`src/rtl/sobel_edge_filter.sv`:
```
// sobel_edge_filter: RGB444 to grayscale, 3x3 Sobel |Gx|+|Gy| magnitude, scaled and saturated to 4 bits,
// emitted as gray RGB444 through a fixed 3-stage pipeline with valid/frame tags.
module sobel_edge_filter #(
  parameter int DATA_WIDTH  = 12,
  parameter int IMG_WIDTH   = 640,
  parameter int IMG_HEIGHT  = 480,
  parameter int SCALE_SHIFT = 3
) (
  input  logic                  clk,
  input  logic                  rst,
  input  logic [DATA_WIDTH-1:0] row0_pixel,
  input  logic [DATA_WIDTH-1:0] row1_pixel,
  input  logic [DATA_WIDTH-1:0] row2_pixel,
  input  logic                  in_edge,
  input  logic                  in_valid,
  output logic [DATA_WIDTH-1:0] out_pixel,
  output logic                  out_edge,
  output logic                  out_valid
);
  localparam int CW = $clog2(IMG_WIDTH);
  localparam int RW = $clog2(IMG_HEIGHT);

  function automatic logic [5:0] gray(input logic [DATA_WIDTH-1:0] p);
    return {2'b0, p[11:8]} + {1'b0, p[7:4], 1'b0} + {2'b0, p[3:0]};
  endfunction

  logic [5:0] tl, tc, tr, ml, mc, mr, bl, bc, br;
  logic [CW-1:0] col, col_nxt;
  logic [RW-1:0] row, row_nxt;
  logic wrap, border;
  logic v1, b1, e1, v2, b2, e2;
  logic [7:0] sx_p, sx_n, sy_p, sy_n;
  logic signed [8:0] gx, gy;
  logic [8:0] ax, ay, mag, sh;
  logic [3:0] s;

  assign wrap    = col == CW'(IMG_WIDTH - 1);
  assign col_nxt = in_edge ? CW'(1) : wrap ? '0 : col + CW'(1);
  assign row_nxt = in_edge ? '0 : !wrap ? row : (row == RW'(IMG_HEIGHT - 1)) ? '0 : row + RW'(1);
  // position of the pixel being accepted, before the counters advance
  assign border  = in_edge | (col < CW'(2)) | (row < RW'(2));

  always_ff @(posedge clk or negedge rst)
    if (!rst) begin
      {tl, tc, tr, ml, mc, mr, bl, bc, br} <= '0;
      col <= '0;
      row <= '0;
      v1  <= 1'b0;
      b1  <= 1'b0;
      e1  <= 1'b0;
    end else begin
      v1 <= in_valid;
      b1 <= border;
      e1 <= in_edge & in_valid;
      if (in_valid) begin
        {tl, tc, tr} <= {tc, tr, gray(row2_pixel)};
        {ml, mc, mr} <= {mc, mr, gray(row1_pixel)};
        {bl, bc, br} <= {bc, br, gray(row0_pixel)};
        col <= col_nxt;
        row <= row_nxt;
      end
    end

  assign sx_p = {2'b0, tr} + {1'b0, mr, 1'b0} + {2'b0, br};
  assign sx_n = {2'b0, tl} + {1'b0, ml, 1'b0} + {2'b0, bl};
  assign sy_p = {2'b0, bl} + {1'b0, bc, 1'b0} + {2'b0, br};
  assign sy_n = {2'b0, tl} + {1'b0, tc, 1'b0} + {2'b0, tr};

  always_ff @(posedge clk or negedge rst)
    if (!rst) begin
      gx <= '0;
      gy <= '0;
      v2 <= 1'b0;
      b2 <= 1'b0;
      e2 <= 1'b0;
    end else begin
      gx <= $signed({1'b0, sx_p}) - $signed({1'b0, sx_n});
      gy <= $signed({1'b0, sy_p}) - $signed({1'b0, sy_n});
      v2 <= v1;
      b2 <= b1;
      e2 <= e1;
    end

  assign ax  = gx[8] ? 9'(-gx) : 9'(gx);
  assign ay  = gy[8] ? 9'(-gy) : 9'(gy);
  assign mag = ax + ay;
  assign sh  = mag >> SCALE_SHIFT;
  assign s   = (sh > 9'd15) ? 4'hF : sh[3:0];

  always_ff @(posedge clk or negedge rst)
    if (!rst) begin
      out_pixel <= '0;
      out_edge  <= 1'b0;
      out_valid <= 1'b0;
    end else begin
      out_valid <= v2;
      if (v2) begin
        out_pixel <= b2 ? '0 : {s, s, s};
        out_edge  <= e2;
      end
    end
endmodule

```
`config.mk`:
```
export PLATFORM = asap7
export DESIGN_NAME = sobel_edge_filter
export DESIGN_NICKNAME = d
export VERILOG_FILES = /design/src/rtl/sobel_edge_filter.sv
export SDC_FILE = /design/constraint.sdc
export NUM_CORES = 1
export LEC_CHECK = 0
export BUFFER_PORTS_ARGS = -buffer_cell BUFx2_ASAP7_75t_R
export CORE_MARGIN = 1.5
export CORE_UTILIZATION = 55
export CORNER = TC
export DETAILED_ROUTE_END_ITERATION = 10
export GPL_TIMING_DRIVEN = 0
export PLACE_DENSITY = 0.76
export SETUP_SLACK_MARGIN = 20.0
export SLEW_MARGIN = 20
export SYNTH_ARGS = -nofsm -noshare
export SYNTH_HDL_FRONTEND = slang
export SYNTH_SLANG_ARGS = --single-unit
```
`constraint.sdc`:
```
# times in ps, capacitances in fF
create_clock -name clk -period 805 [get_ports clk]
set_clock_uncertainty 10 [all_clocks]
set_input_delay 120.75 -clock clk [delete_from_list [all_inputs] [get_ports clk]]
set_output_delay 120.75 -clock clk [all_outputs]
set_load 1 [all_outputs]
```
# Word-level counts from Yosys, hierarchy flattened
# Index checks and enable logic that the tools add are counted.
classes:
  addsub: 21
  eq_ne: 2
  n_bitwise: 3
  reduce_logical: 2
  magnitude_cmp: 3
  muxes: 9
ops:
  columns: ["cell", "n"]
  rows:
  - ["$mux 9", 5]
  - ["$add 6x7->8", 4]
  - ["$add 8x6->8", 4]
  - ["$mux 10", 2]
  - ["$add 4x5->6", 3]
  - ["$add 6x4->6", 3]
  - ["$neg 9->9", 2]
  - ["$sub 8x8->9", 2]
  - ["$mux 12", 1]
  - ["$add 10x1->10 const B", 1]
  - ["$eq 10x10->1 const B", 1]
  - ["$lt 10x2->1 const B", 1]
  - ["$add 9x1->9 const B", 1]
  - ["$add 9x9->9", 1]
  - ["$eq 9x9->1 const B", 1]
  - ["$lt 9x2->1 const B", 1]
  - ["$gt 6x4->1 const B", 1]
  - ["$mux 4", 1]
  - ["$or 1x1->1", 2]
  - ["$reduce_and 2->1", 1]
  - ["$reduce_bool 2->1", 1]
  - ["$and 1x1->1", 1]
word_totals:
  input_bits: 40
  output_inout_bits: 14
  wordCells: 62
  reg_bits: 111

# Longest topological paths before layout
# Gate-level depths: netlist (run 1).
depth:
  ltp_word: 6
  depth_mapped: 13

# Worst setup path before layout (run 1)
# No wires, ideal clock.
synth_timing:
  path_type: "reg2reg"
  start: "register tr[2]"
  end: "register gy[7]"
  setup_slack_ps: 276.2
  setup_time_ps: 18.8
  path_stages_with_launch: 13
  t_arrival_ps: 500.0
  cell_sequence: "DFFASRHQNx1 -> INVx1 -> FAx1 -> INVx1 -> FAx1 -> FAx1 -> INVx1 -> FAx1 -> MAJx2 -> MAJx2 -> MAJx2 -> MAJx2 -> XNOR2x2"
synth_between:
  elab_chain_len: 2
synth_lines:
  columns: ["element", "line_no", "rtl"]
  rows:
  - ["start, declared", "27", "logic [5:0] tl, tc, tr, ml, mc, mr, bl, bc, br;"]
  - ["start signal, assigned", "56", "{tl, tc, tr} <= {tc, tr, gray(row2_pixel)};"]
  - ["$add 8x6->8", "67", "assign sy_n = {2'b0, tl} + {1'b0, tc, 1'b0} + {2'b0, tr};"]
  - ["$sub 8x8->9", "78", "gy <= $signed({1'b0, sy_p}) - $signed({1'b0, sy_n});"]
  - ["end signal, assigned", "78", null]
  - ["end, declared", "33", "logic signed [8:0] gx, gy;"]
# Every way passes these cells.
# A chain may end at the register's enable or synchronous reset.

# Final worst setup path (run 1)
layout_timing:
  start: "register br[2]"
  end: "register gy[7]"
layout_between:
  elab_chain_len: 2
layout_lines:
  columns: ["element", "line_no", "rtl"]
  rows:
  - ["start, declared", "27", null]
  - ["start signal, assigned", "58", "{bl, bc, br} <= {bc, br, gray(row0_pixel)};"]
  - ["$add 8x6->8", "66", "assign sy_p = {2'b0, bl} + {1'b0, bc, 1'b0} + {2'b0, br};"]
  - ["$sub 8x8->9", "78", null]
# Every way passes these cells.

==> impl_metrics.json, run 1 <==
{
  "yosys.area_share.simple_pct": 13.8,
  "hold_path.class": "reg -> reg",
  "cts_made_buffers": 9,
  "hpwl_um": 1270,
  "whs_ps": 34.2,
  "ys_warn_count": 1,
  "synth_cell_type_count": 31,
  "synthArstFlopShare_pct": 100,
  "avgSynthCellArea_um2": 0.151,
  "worst_ep_required_time_ps": 845,
  "grt_pass1_wl_um": 2580,
  "clk_pin_slew_ps": 29,
  "rows": 48,
  "routed_wl_um": 1520,
  "first_pass_iters": 4,
  "syn_area_um2": 94.3,
  "nFillCells": 825,
  "fin_tns_setup_ps": 0,
  "setup_violations": 0,
  "ys_seq_area_share_pct": 41.0,
  "ys.flop_type": "DFFASRHQNx1",
  "start_kind": "flop",
  "slew_violations": 0,
  "numClockSinks": 102,
  "ant_nets": 0,
  "grt_max_degree": 45,
  "outcome": "finished, final reports clean",
  "cts_root_buffer": "BUFx4",
  "gp_congestion": 0.574,
  "finalNetCount": 896,
  "synth-xor-area-share_pct": 9.35,
  "post-route-drc-count": 0,
  "synth_seq_cells": 102,
  "grt.overflow.total": 0,
  "max-slew-margin-rel_pct": 64.9,
  "htreeDepth": 3,
  "synth_comb_area_leader": "adder cells",
  "worst_slew_pin_slew_ps": 112,
  "cp-end-kind": "flop",
  "avgRoutedWirePerCell_um": 1.71,
  "core_area_um2": 169,
  "fmax_mhz": 1760,
  "synth_compound_area_share_pct": 11.5,
  "hold_viol": 0,
  "drtIter0Drc": 234,
  "syn_inst": 625,
  "cp_max_fo": 4,
  "diodes": 0,
  "powerDensity_nw_per_um2": 11100,
  "postCtsSetupBuffers": 0,
  "areaGrowthSynthToFinish_pct": 14.8,
  "rsz0062_at_grt": "no",
  "p_int_uw": 737,
  "dieArea_um2": 259,
  "cts_buffer_depth": 2,
  "die_w_um": 16.1,
  "cts_resized": 0,
  "period_minus_slack_ps": 567,
  "vias_per_cell": 6.37,
  "vias": 5680,
  "instances_no_fill": 892,
  "clock_latency_ps": 68,
  "postCtsHoldBufs": 0,
  "p_leak_uw": 0.0647,
  "switching_share_pct": 38.8,
  "layout-drive-gt1-share_pct": 33.5,
  "pwr-share-clk_pct": 7.6,
  "io_buffers": 52,
  "cts_tree": "done",
  "max_cap_viol_count": 0,
  "share_seq_of_total_power_pct": 20.0,
  "die_h_um": 16.1,
  "finalCritPeriodShare_pct": 70.4,
  "max-vdd-ir-drop_uv": 4730,
  "io_pins": 54,
  "dp_cells": 876,
  "start_util_pct": 55.7,
  "path_class": "reg -> reg",
  "yosys.area_share.adder_pct": 17.3,
  "p_comb_share_pct": 72.4,
  "track_usage_pct": 7.51,
  "power.total_uw": 1200,
  "switchingPower_uw": 467,
  "grt_pass1_vias": 5539,
  "arrival_ps": 607
}
-- worst paths after layout --
kind,slack [ps],depth (start not counted),startpoint,end
max in group asynchronous,661,2,rst,row[5]$_DFFE_PN0P_
min in group asynchronous,44,1,rst,gy[0]$_DFF_PN0_
hold reg to reg,34,1,v1$_DFF_PN0_,v2$_DFF_PN0_
setup reg to reg,238,11,br[2]$_DFFE_PN0P_,gy[7]$_DFF_PN0_
hold / removal,34,1,v1$_DFF_PN0_,v2$_DFF_PN0_
setup / recovery,238,11,br[2]$_DFFE_PN0P_,gy[7]$_DFF_PN0_
-- layout by cell type, fill, tap and decap left out, types with 2 or more instances in the layout --
cell | synthesis | routed
DFFASRHQNx1 | 102 | 102
OR3x1 | 10 | 10
MAJx2 | 23 | 23
FAx1 | 65 | 65
OR5x1 | 3 | 3
OA211x2 | 6 | 6
NOR2x1 | 7 | 7
INVx5 | 0 | 2
BUFx4 | 0 | 10
OAI21x1 | 11 | 11
AO21x1 | 16 | 16
AND2x2 | 40 | 40
AOI21x1 | 31 | 31
NAND2x1 | 39 | 39
AND3x1 | 19 | 19
OR4x1 | 3 | 3
BUFx2 | 25 | 76
BUFx10 | 0 | 3
AO32x1 | 2 | 2
XOR2x2 | 26 | 26
OA21x2 | 31 | 31
AND4x1 | 5 | 5
INVx1 | 109 | 109
OAI22x1 | 2 | 2
TIEHIx1 | 1 | 102
XNOR2x2 | 29 | 29
OR2x2 | 13 | 13
-- power groups by stage --
stage | Clock, uW | Sequential [uW] | Combinational [uW]
after global routing | 96.6 | 244 | 913
after detailed placement | 0 | 246 | 876
after floorplan | 0 | 240 | 805
final | 90.9 | 241 | 872
after CTS | 92.3 | 241 | 877
after global placement | 0 | 245 | 863
-- metal layers --
layer	global-route usage, %	vias up	routed length (um)
M1	-	2040	-
M2	16.4	3238	508
M3	15.7	369	800
M4	2.36	33	173
M5	2.08	0	41
M6	0	0	0
M7	0	-	0
-- sequential cells by signal, summed over array words and instances (netlist names), 4 cells and up --
signal,count
row,9
col,10
out_pixel,4
tr,6
gx,8
mr,6
ml,6
bc,6
tl,6
mc,6
tc,6
br,6
gy,9
bl,6
-- metrics by stage --
step	utilization [%]	setup WS, ps	cell area [um^2]
floorplan	-	276	98.7
global placement	62.2	246	105
detailed placement	62.6	241	106
CTS	63.9	235	108
global route	63.9	205	108
finish	63.9	238	108
-- cell families after synthesis --
group,after synthesis
DFF,102
AOI/OAI and AO/OA,100
buffers and inverters,135
adders and majority gates,88
xor gates and xnor gates,55
other,1
and+or+nand+nor,144
-- area by class of cell --
cell class              count  area (um^2)  share of cell area, %
plain buffers              26         1.91                   1.76
clock buffers              12         1.53                   1.41
clock inverters             4        0.627                  0.579
inverters                 109         4.77                   4.40
multi-input cells         387         48.9                   45.2
flip-flops and latches    102         38.7                   35.7
well taps                  96         2.80                   2.59
tie cells                 102         4.46                   4.12
repair buffers             54         4.58                   4.23
-- synthesized netlist by cell type (2+ instances only) --
cell type    count  share of area (%)
OR4x1            3               0.32
NAND2x1         39                3.6
FAx1            65                 14
OA21x2          31                3.4
XNOR2x2         29                4.9
AND3x1          19                1.8
AO21x1          16                1.5
AO32x1           2               0.25
OR3x1           10               0.93
AND4x1           5               0.54
BUFx2           25                1.9
OAI22x1          2               0.31
OAI21x1         11                1.4
AND2x2          40                3.7
AOI21x1         31                3.8
NOR2x1           7               0.65
OA211x2          6               0.74
INVx1          109                5.1
OR5x1            3               0.37
MAJx2           23                3.2
DFFASRHQNx1    102                 41
OR2x2           13                1.2
XOR2x2          26                4.4
-- worst max-delay path, cell delays in order, from the launching register on --
cell and delay, ps:
DFFASRHQNx1 87, FAx1 63, INVx1 21, FAx1 69
FAx1 82, INVx1 26, FAx1 33, MAJx2 39
MAJx2 31, MAJx2 30, MAJx2 28, XNOR2x2 29
(Power assumes the default switching activity.)
==> run 2, diff against run 1 <==
PLACE_DENSITY = 0.79   (was 0.76)
clock period = 489 ps   (was 805 ps; I/O delays follow)
==> run 2 against run 1 <==
Against the previous run:
- the run now ends with negative setup slack unresolved
- utilization rose by 1.6 points
- die area did not move
- final area rose by 2.5%
- fmax rose by 3.2%
- largest cell class unchanged
- count of clock-buffer cells in the layout did not move
- sequential power rose by 63%
- non-clock buffer count rose by 31
- sequential share of layout area fell by 0.88 points
- critical path type unchanged
==> impl_metrics.json, run 2 (same netlist as run 1, synthesis figures left out) <==
{
  "rows": 48,
  "mostFrequentLayoutCell": "INVx1",
  "cts_made_buffers": 9,
  "path_class": "reg -> reg",
  "start_kind": "flop",
  "hpwl_um": 1250,
  "grt_pass1_vias": 5641,
  "die_w_um": 16.1,
  "powerDensity_nw_per_um2": 19000,
  "dp_cells": 876,
  "start_util_pct": 55.7,
  "outcome": "complete, but fails checks",
  "finalCritPeriodShare_pct": 112,
  "ant_nets": 0,
  "setup_violations": 8,
  "numClockSinks": 102,
  "vias_per_cell": 6.28,
  "cts_tree": "done",
  "p_leak_uw": 0.0682,
  "cp_max_fo": 3,
  "die_h_um": 16.1,
  "arrival_ps": 590,
  "largest_reg_flops": 10,
  "p_comb_share_pct": 74.4,
  "cpLargestDelayFamily": "adder cells",
  "p_int_uw": 1300,
  "htreeDepth": 3,
  "drtIter0Drc": 185,
  "layout_common_cells": "103 x INVx1, 102 x DFFASRHQNx1, 102 x TIEHIx1, 77 x BUFx2, 65 x FAx1",
  "clock_latency_ps": 67,
  "place_area_um2": 106,
  "fmax_mhz": 1820,
  "max_cap_viol_count": 0,
  "worstPathCellList": "BUFx3 > FAx1 > INVx1 > FAx1 > FAx1 > INVx1 > FAx1 > MAJx2 > MAJx2 > MAJx2 > MAJx2 > XNOR2x2",
  "largestRegisters": "col x10, gy x9, row x9",
  "first_pass_iters": 4,
  "grt_max_degree": 42,
  "critPathSlowestCell": "FAx1",
  "max-slew-margin-rel_pct": 66.0,
  "vias": 5792,
  "period_minus_slack_ps": 549,
  "pwr-share-clk_pct": 6.9,
  "dieArea_um2": 259,
  "rsz0062_at_grt": "yes",
  "fin_ws_ps": -60.3,
  "avgRoutedWirePerCell_um": 1.71,
  "nFillCells": 804,
  "instances_no_fill": 923,
  "cts_root_buffer": "BUFx4",
  "hold_viol": 0,
  "design_area_um2": 111,
  "power.total_uw": 2110,
  "routed_wl_um": 1580,
  "worst_slew_pin_slew_ps": 109,
  "worst_ep_required_time_ps": 529,
  "switching_share_pct": 38.2,
  "slowest_delay_ps": 85,
  "diodes": 0,
  "io_pins": 54,
  "place_ws_ps": -70.6,
  "finalNetCount": 927,
  "io_buffers": 52,
  "switchingPower_uw": 806,
  "track_usage_pct": 7.60,
  "grt_pass1_wl_um": 2620,
  "regMostFlops": "col",
  "max-vdd-ir-drop_uv": 9060,
  "violations": "negative setup slack",
  "gp_congestion": 0.600,
  "cts_buffer_depth": 2,
  "post-route-drc-count": 0,
  "cp-end-kind": "flop",
  "clk_pin_slew_ps": 30,
  "grt.overflow.total": 0,
  "share_seq_of_total_power_pct": 18.7,
  "path_buf_inv": 3,
  "hold_path.class": "in -> reg",
  "layout-drive-gt1-share_pct": 36.8,
  "slew_violations": 0,
  "core_area_um2": 169,
  "areaGrowthSynthToFinish_pct": 17.7
}
## run 2: final cells by class
| cell class | count | area [um^2] | share of cell area [%] |
|---|---|---|---|
| tie | 102 | 4.46 | 4.02 |
| tap | 96 | 2.80 | 2.52 |
| buffer | 26 | 1.92 | 1.73 |
| multi-input combinational | 387 | 48.9 | 44.1 |
| timing repair buffer | 85 | 7.26 | 6.54 |
| inverter | 109 | 4.86 | 4.37 |
| sequential | 102 | 38.7 | 34.8 |
| clock buffer | 12 | 1.44 | 1.30 |
| clock inverter | 4 | 0.671 | 0.604 |
## run 2: worst reg2reg max path, stage delays in order, from the launching register on
cell and delay [ps]:
DFFASRHQNx1 66, BUFx3 25, FAx1 50, INVx1 18
FAx1 66, FAx1 85, INVx1 27, FAx1 31
MAJx2 37, MAJx2 31, MAJx2 30, MAJx2 29
XNOR2x2 29
## run 2: power groups by stage
stage          clock network [uW]  registers [uW]  logic, uW
2_1_floorplan                   0             395       1320
3_3_place_gp                    0             403       1420
3_5_place_dp                    0             405       1440
4_1_cts                       149             394       1520
5_1_grt                       155             398       1640
6_report                      146             393       1570
## run 2: final timing paths
| path | startpoint | endpoint | slack [ps] | cells after the start |
|---|---|---|---|---|
| setup / recovery | br[2]$_DFFE_PN0P_ | gy[7]$_DFF_PN0_ | -60 | 12 |
| hold / removal | in_valid | v1$_DFF_PN0_ | 12 | 2 |
| setup reg to reg | br[2]$_DFFE_PN0P_ | gy[7]$_DFF_PN0_ | -60 | 12 |
| hold reg to reg | b1$_DFF_PN0_ | b2$_DFF_PN0_ | 33 | 1 |
| max in group asynchronous | rst | row[2]$_DFFE_PN0P_ | 335 | 4 |
| min in group asynchronous | rst | gy[0]$_DFF_PN0_ | 17 | 2 |
## run 2: stage by stage
stage	setup TNS [ps]	hold slack, ps	util (%)
2_1_floorplan	-94.1	36.6	-
3_3_place_gp	-227	37.0	62.2
3_5_place_dp	-311	37.0	62.7
4_1_cts	-239	1.13	65.1
5_1_grt	-493	6.51	65.5
6_report	-303	11.8	65.5
## run 2: per-layer routing
metal	wire length [um]	part of all wire [%]	track usage (%)	vias up
M7	0	0	0	-
M5	41	2.6	2.39	0
M6	0	0	0	0
M3	840	53	16.1	321
M4	173	11	2.12	34
M1	-	-	-	2102
M2	523	33	16.4	3335
## run 2: what timing repair did
action,in CTS,in global routing
gates resized for setup,1,1
setup endpoints to repair,11,11
hold buffers,1,1
setup buffers,21,8
pin swaps,16,9
endpoints found under the hold margin,1,2
==> run 3, diff against run 2 <==
SETUP_SLACK_MARGIN = 10.0   (was 20.0)
==> run 3 against run 2 <==
Against the previous run:
- the flow still finishes with violations (negative setup slack)
- first-iteration DRC count down 1.6%
- hold slack gained 0.053 ps
- critical path depth stayed put
- final area unchanged
- setup slack got worse by 0.52 ps
- fmax about the same
- register-to-register slack about the same
- utilization stayed put
- sequential power hardly changed
- count of clock-buffer cells in the layout did not move
- total power hardly changed
- non-clock buffer count is the same
- critical path type unchanged
- largest power group unchanged
==> impl_metrics.json, run 3 (same netlist as run 1, synthesis figures left out) <==
{
  "worst_ep_required_time_ps": 529,
  "die_w_um": 16.1,
  "p_leak_uw": 0.0682,
  "powerDensity_nw_per_um2": 19000,
  "max-slew-margin-rel_pct": 66.0,
  "design_area_um2": 111,
  "numClockSinks": 102,
  "finalNetCount": 927,
  "setup_violations": 8,
  "hpwl_um": 1250,
  "die_h_um": 16.1,
  "outcome": "complete, but fails checks",
  "power.total_uw": 2110,
  "io_buffers": 52,
  "grt_pass1_wl_um": 2620,
  "violations": "negative setup slack",
  "whs_ps": 11.8,
  "nFillCells": 802,
  "vias": 5796,
  "cts_buffer_depth": 2,
  "start_util_pct": 55.7,
  "fin_util_pct": 65.5,
  "htreeDepth": 3,
  "post-route-drc-count": 0,
  "cts_tree": "done",
  "largestRegisters": "col x10, gy x9, row x9",
  "layout_common_cells": "103 x INVx1, 102 x DFFASRHQNx1, 102 x TIEHIx1, 77 x BUFx2, 65 x FAx1",
  "mostFrequentLayoutCell": "INVx1",
  "clock_latency_ps": 68,
  "layout-drive-gt1-share_pct": 36.8,
  "start_kind": "flop",
  "avgRoutedWirePerCell_um": 1.71,
  "cp-end-kind": "flop",
  "arrival_ps": 590,
  "path_class": "reg -> reg",
  "max-vdd-ir-drop_uv": 9060,
  "core_area_um2": 169,
  "fin_ws_ps": -60.8,
  "fmax_mhz": 1820,
  "rows": 48,
  "grt_pass1_vias": 5638,
  "track_usage_pct": 7.59,
  "clk_pin_slew_ps": 30,
  "max_cap_viol_count": 0,
  "routed_wl_um": 1580,
  "grt.overflow.total": 0,
  "place_area_um2": 106,
  "vias_per_cell": 6.28,
  "hold_path.class": "in -> reg",
  "ant_nets": 0,
  "finalCritPeriodShare_pct": 112,
  "dieArea_um2": 259,
  "diodes": 0,
  "drtIter0Drc": 182,
  "areaGrowthSynthToFinish_pct": 17.7,
  "cp_max_fo": 3,
  "r2r_slack_ps": -61,
  "largest_reg_flops": 10,
  "cts_root_buffer": "BUFx4",
  "worst_slew_pin_slew_ps": 109,
  "cts_made_buffers": 9,
  "first_pass_iters": 4,
  "hold_viol": 0,
  "gp_congestion": 0.600,
  "regMostFlops": "col",
  "grt_max_degree": 42,
  "period_minus_slack_ps": 550,
  "slew_violations": 0,
  "rsz0062_at_grt": "yes",
  "io_pins": 54
}
-- run 3: cell counts in the layout (fill, tap and decap cells not counted) --
Identical to the previous run, type by type.
-- run 3: per-layer routing --
| metal | vias to the layer above | share of wire, % | track usage [%] | wire length, um |
|---|---|---|---|---|
| M5 | 0 | 2.6 | 2.39 | 41 |
| M2 | 3335 | 33 | 16.4 | 520 |
| M4 | 32 | 11 | 2.12 | 178 |
| M7 | - | 0 | 0 | 0 |
| M3 | 327 | 53 | 16.1 | 838 |
| M6 | 0 | 0 | 0 | 0 |
| M1 | 2102 | - | - | - |
-- run 3: cell type report --
| cell class | count | area [um^2] | area share (%) |
|---|---|---|---|
| Buffer | 26 | 1.92 | 1.73 |
| Clock buffer | 12 | 1.44 | 1.30 |
| Clock inverter | 4 | 0.671 | 0.604 |
| Inverter | 109 | 4.86 | 4.37 |
| Multi-Input combinational cell | 387 | 48.9 | 44.1 |
| Sequential cell | 102 | 38.7 | 34.8 |
| Tap cell | 96 | 2.80 | 2.52 |
| Tie cell | 102 | 4.46 | 4.02 |
| Timing Repair Buffer | 85 | 7.26 | 6.54 |
-- run 3: final timing paths --
path / cells after the start / startpoint / end
worst max-delay path: 12 / br[2]$_DFFE_PN0P_ / gy[7]$_DFF_PN0_
worst min-delay path: 2 / in_valid / v1$_DFF_PN0_
worst max register to register: 12 / br[2]$_DFFE_PN0P_ / gy[7]$_DFF_PN0_
worst min register to register: 1 / b1$_DFF_PN0_ / b2$_DFF_PN0_
max in group asynchronous: 4 / rst / row[2]$_DFFE_PN0P_
min in group asynchronous: 2 / rst / gy[0]$_DFF_PN0_
-- run 3: repair_timing --
item,4_1_cts,5_1_grt
endpoints found under the setup margin,9,11
pin swaps,13,12
endpoints found under the hold margin,1,2
resized for setup,1,1
setup buffers,20,10
hold buffers,1,1
-- run 3: critical path, stage by stage, from the launching register on --
cell and delay, ps:
DFFASRHQNx1 66, BUFx3 25, FAx1 50, INVx1 18, FAx1 65, FAx1 85, INVx1 27, FAx1 31
MAJx2 36, MAJx2 30, MAJx2 30, MAJx2 29, XNOR2x2 29
-- run 3: stage by stage --
step           setup TNS, ps  std cells  setup WS, ps
2_1_floorplan          -94.1        726         -29.8
3_3_place_gp            -227        874         -59.9
3_5_place_dp            -311        876         -70.6
4_1_cts                 -240        913         -59.3
5_1_grt                 -493        923         -81.3
6_report                -308        923         -60.8
-- run 3: power breakdown --
group	leakage (uW)	internal [uW]	switching [uW]	total [uW]
logic	0.0475	913	656	1570
clock network	0.00238	59.7	86.5	146
registers	0.0183	330	63.9	394
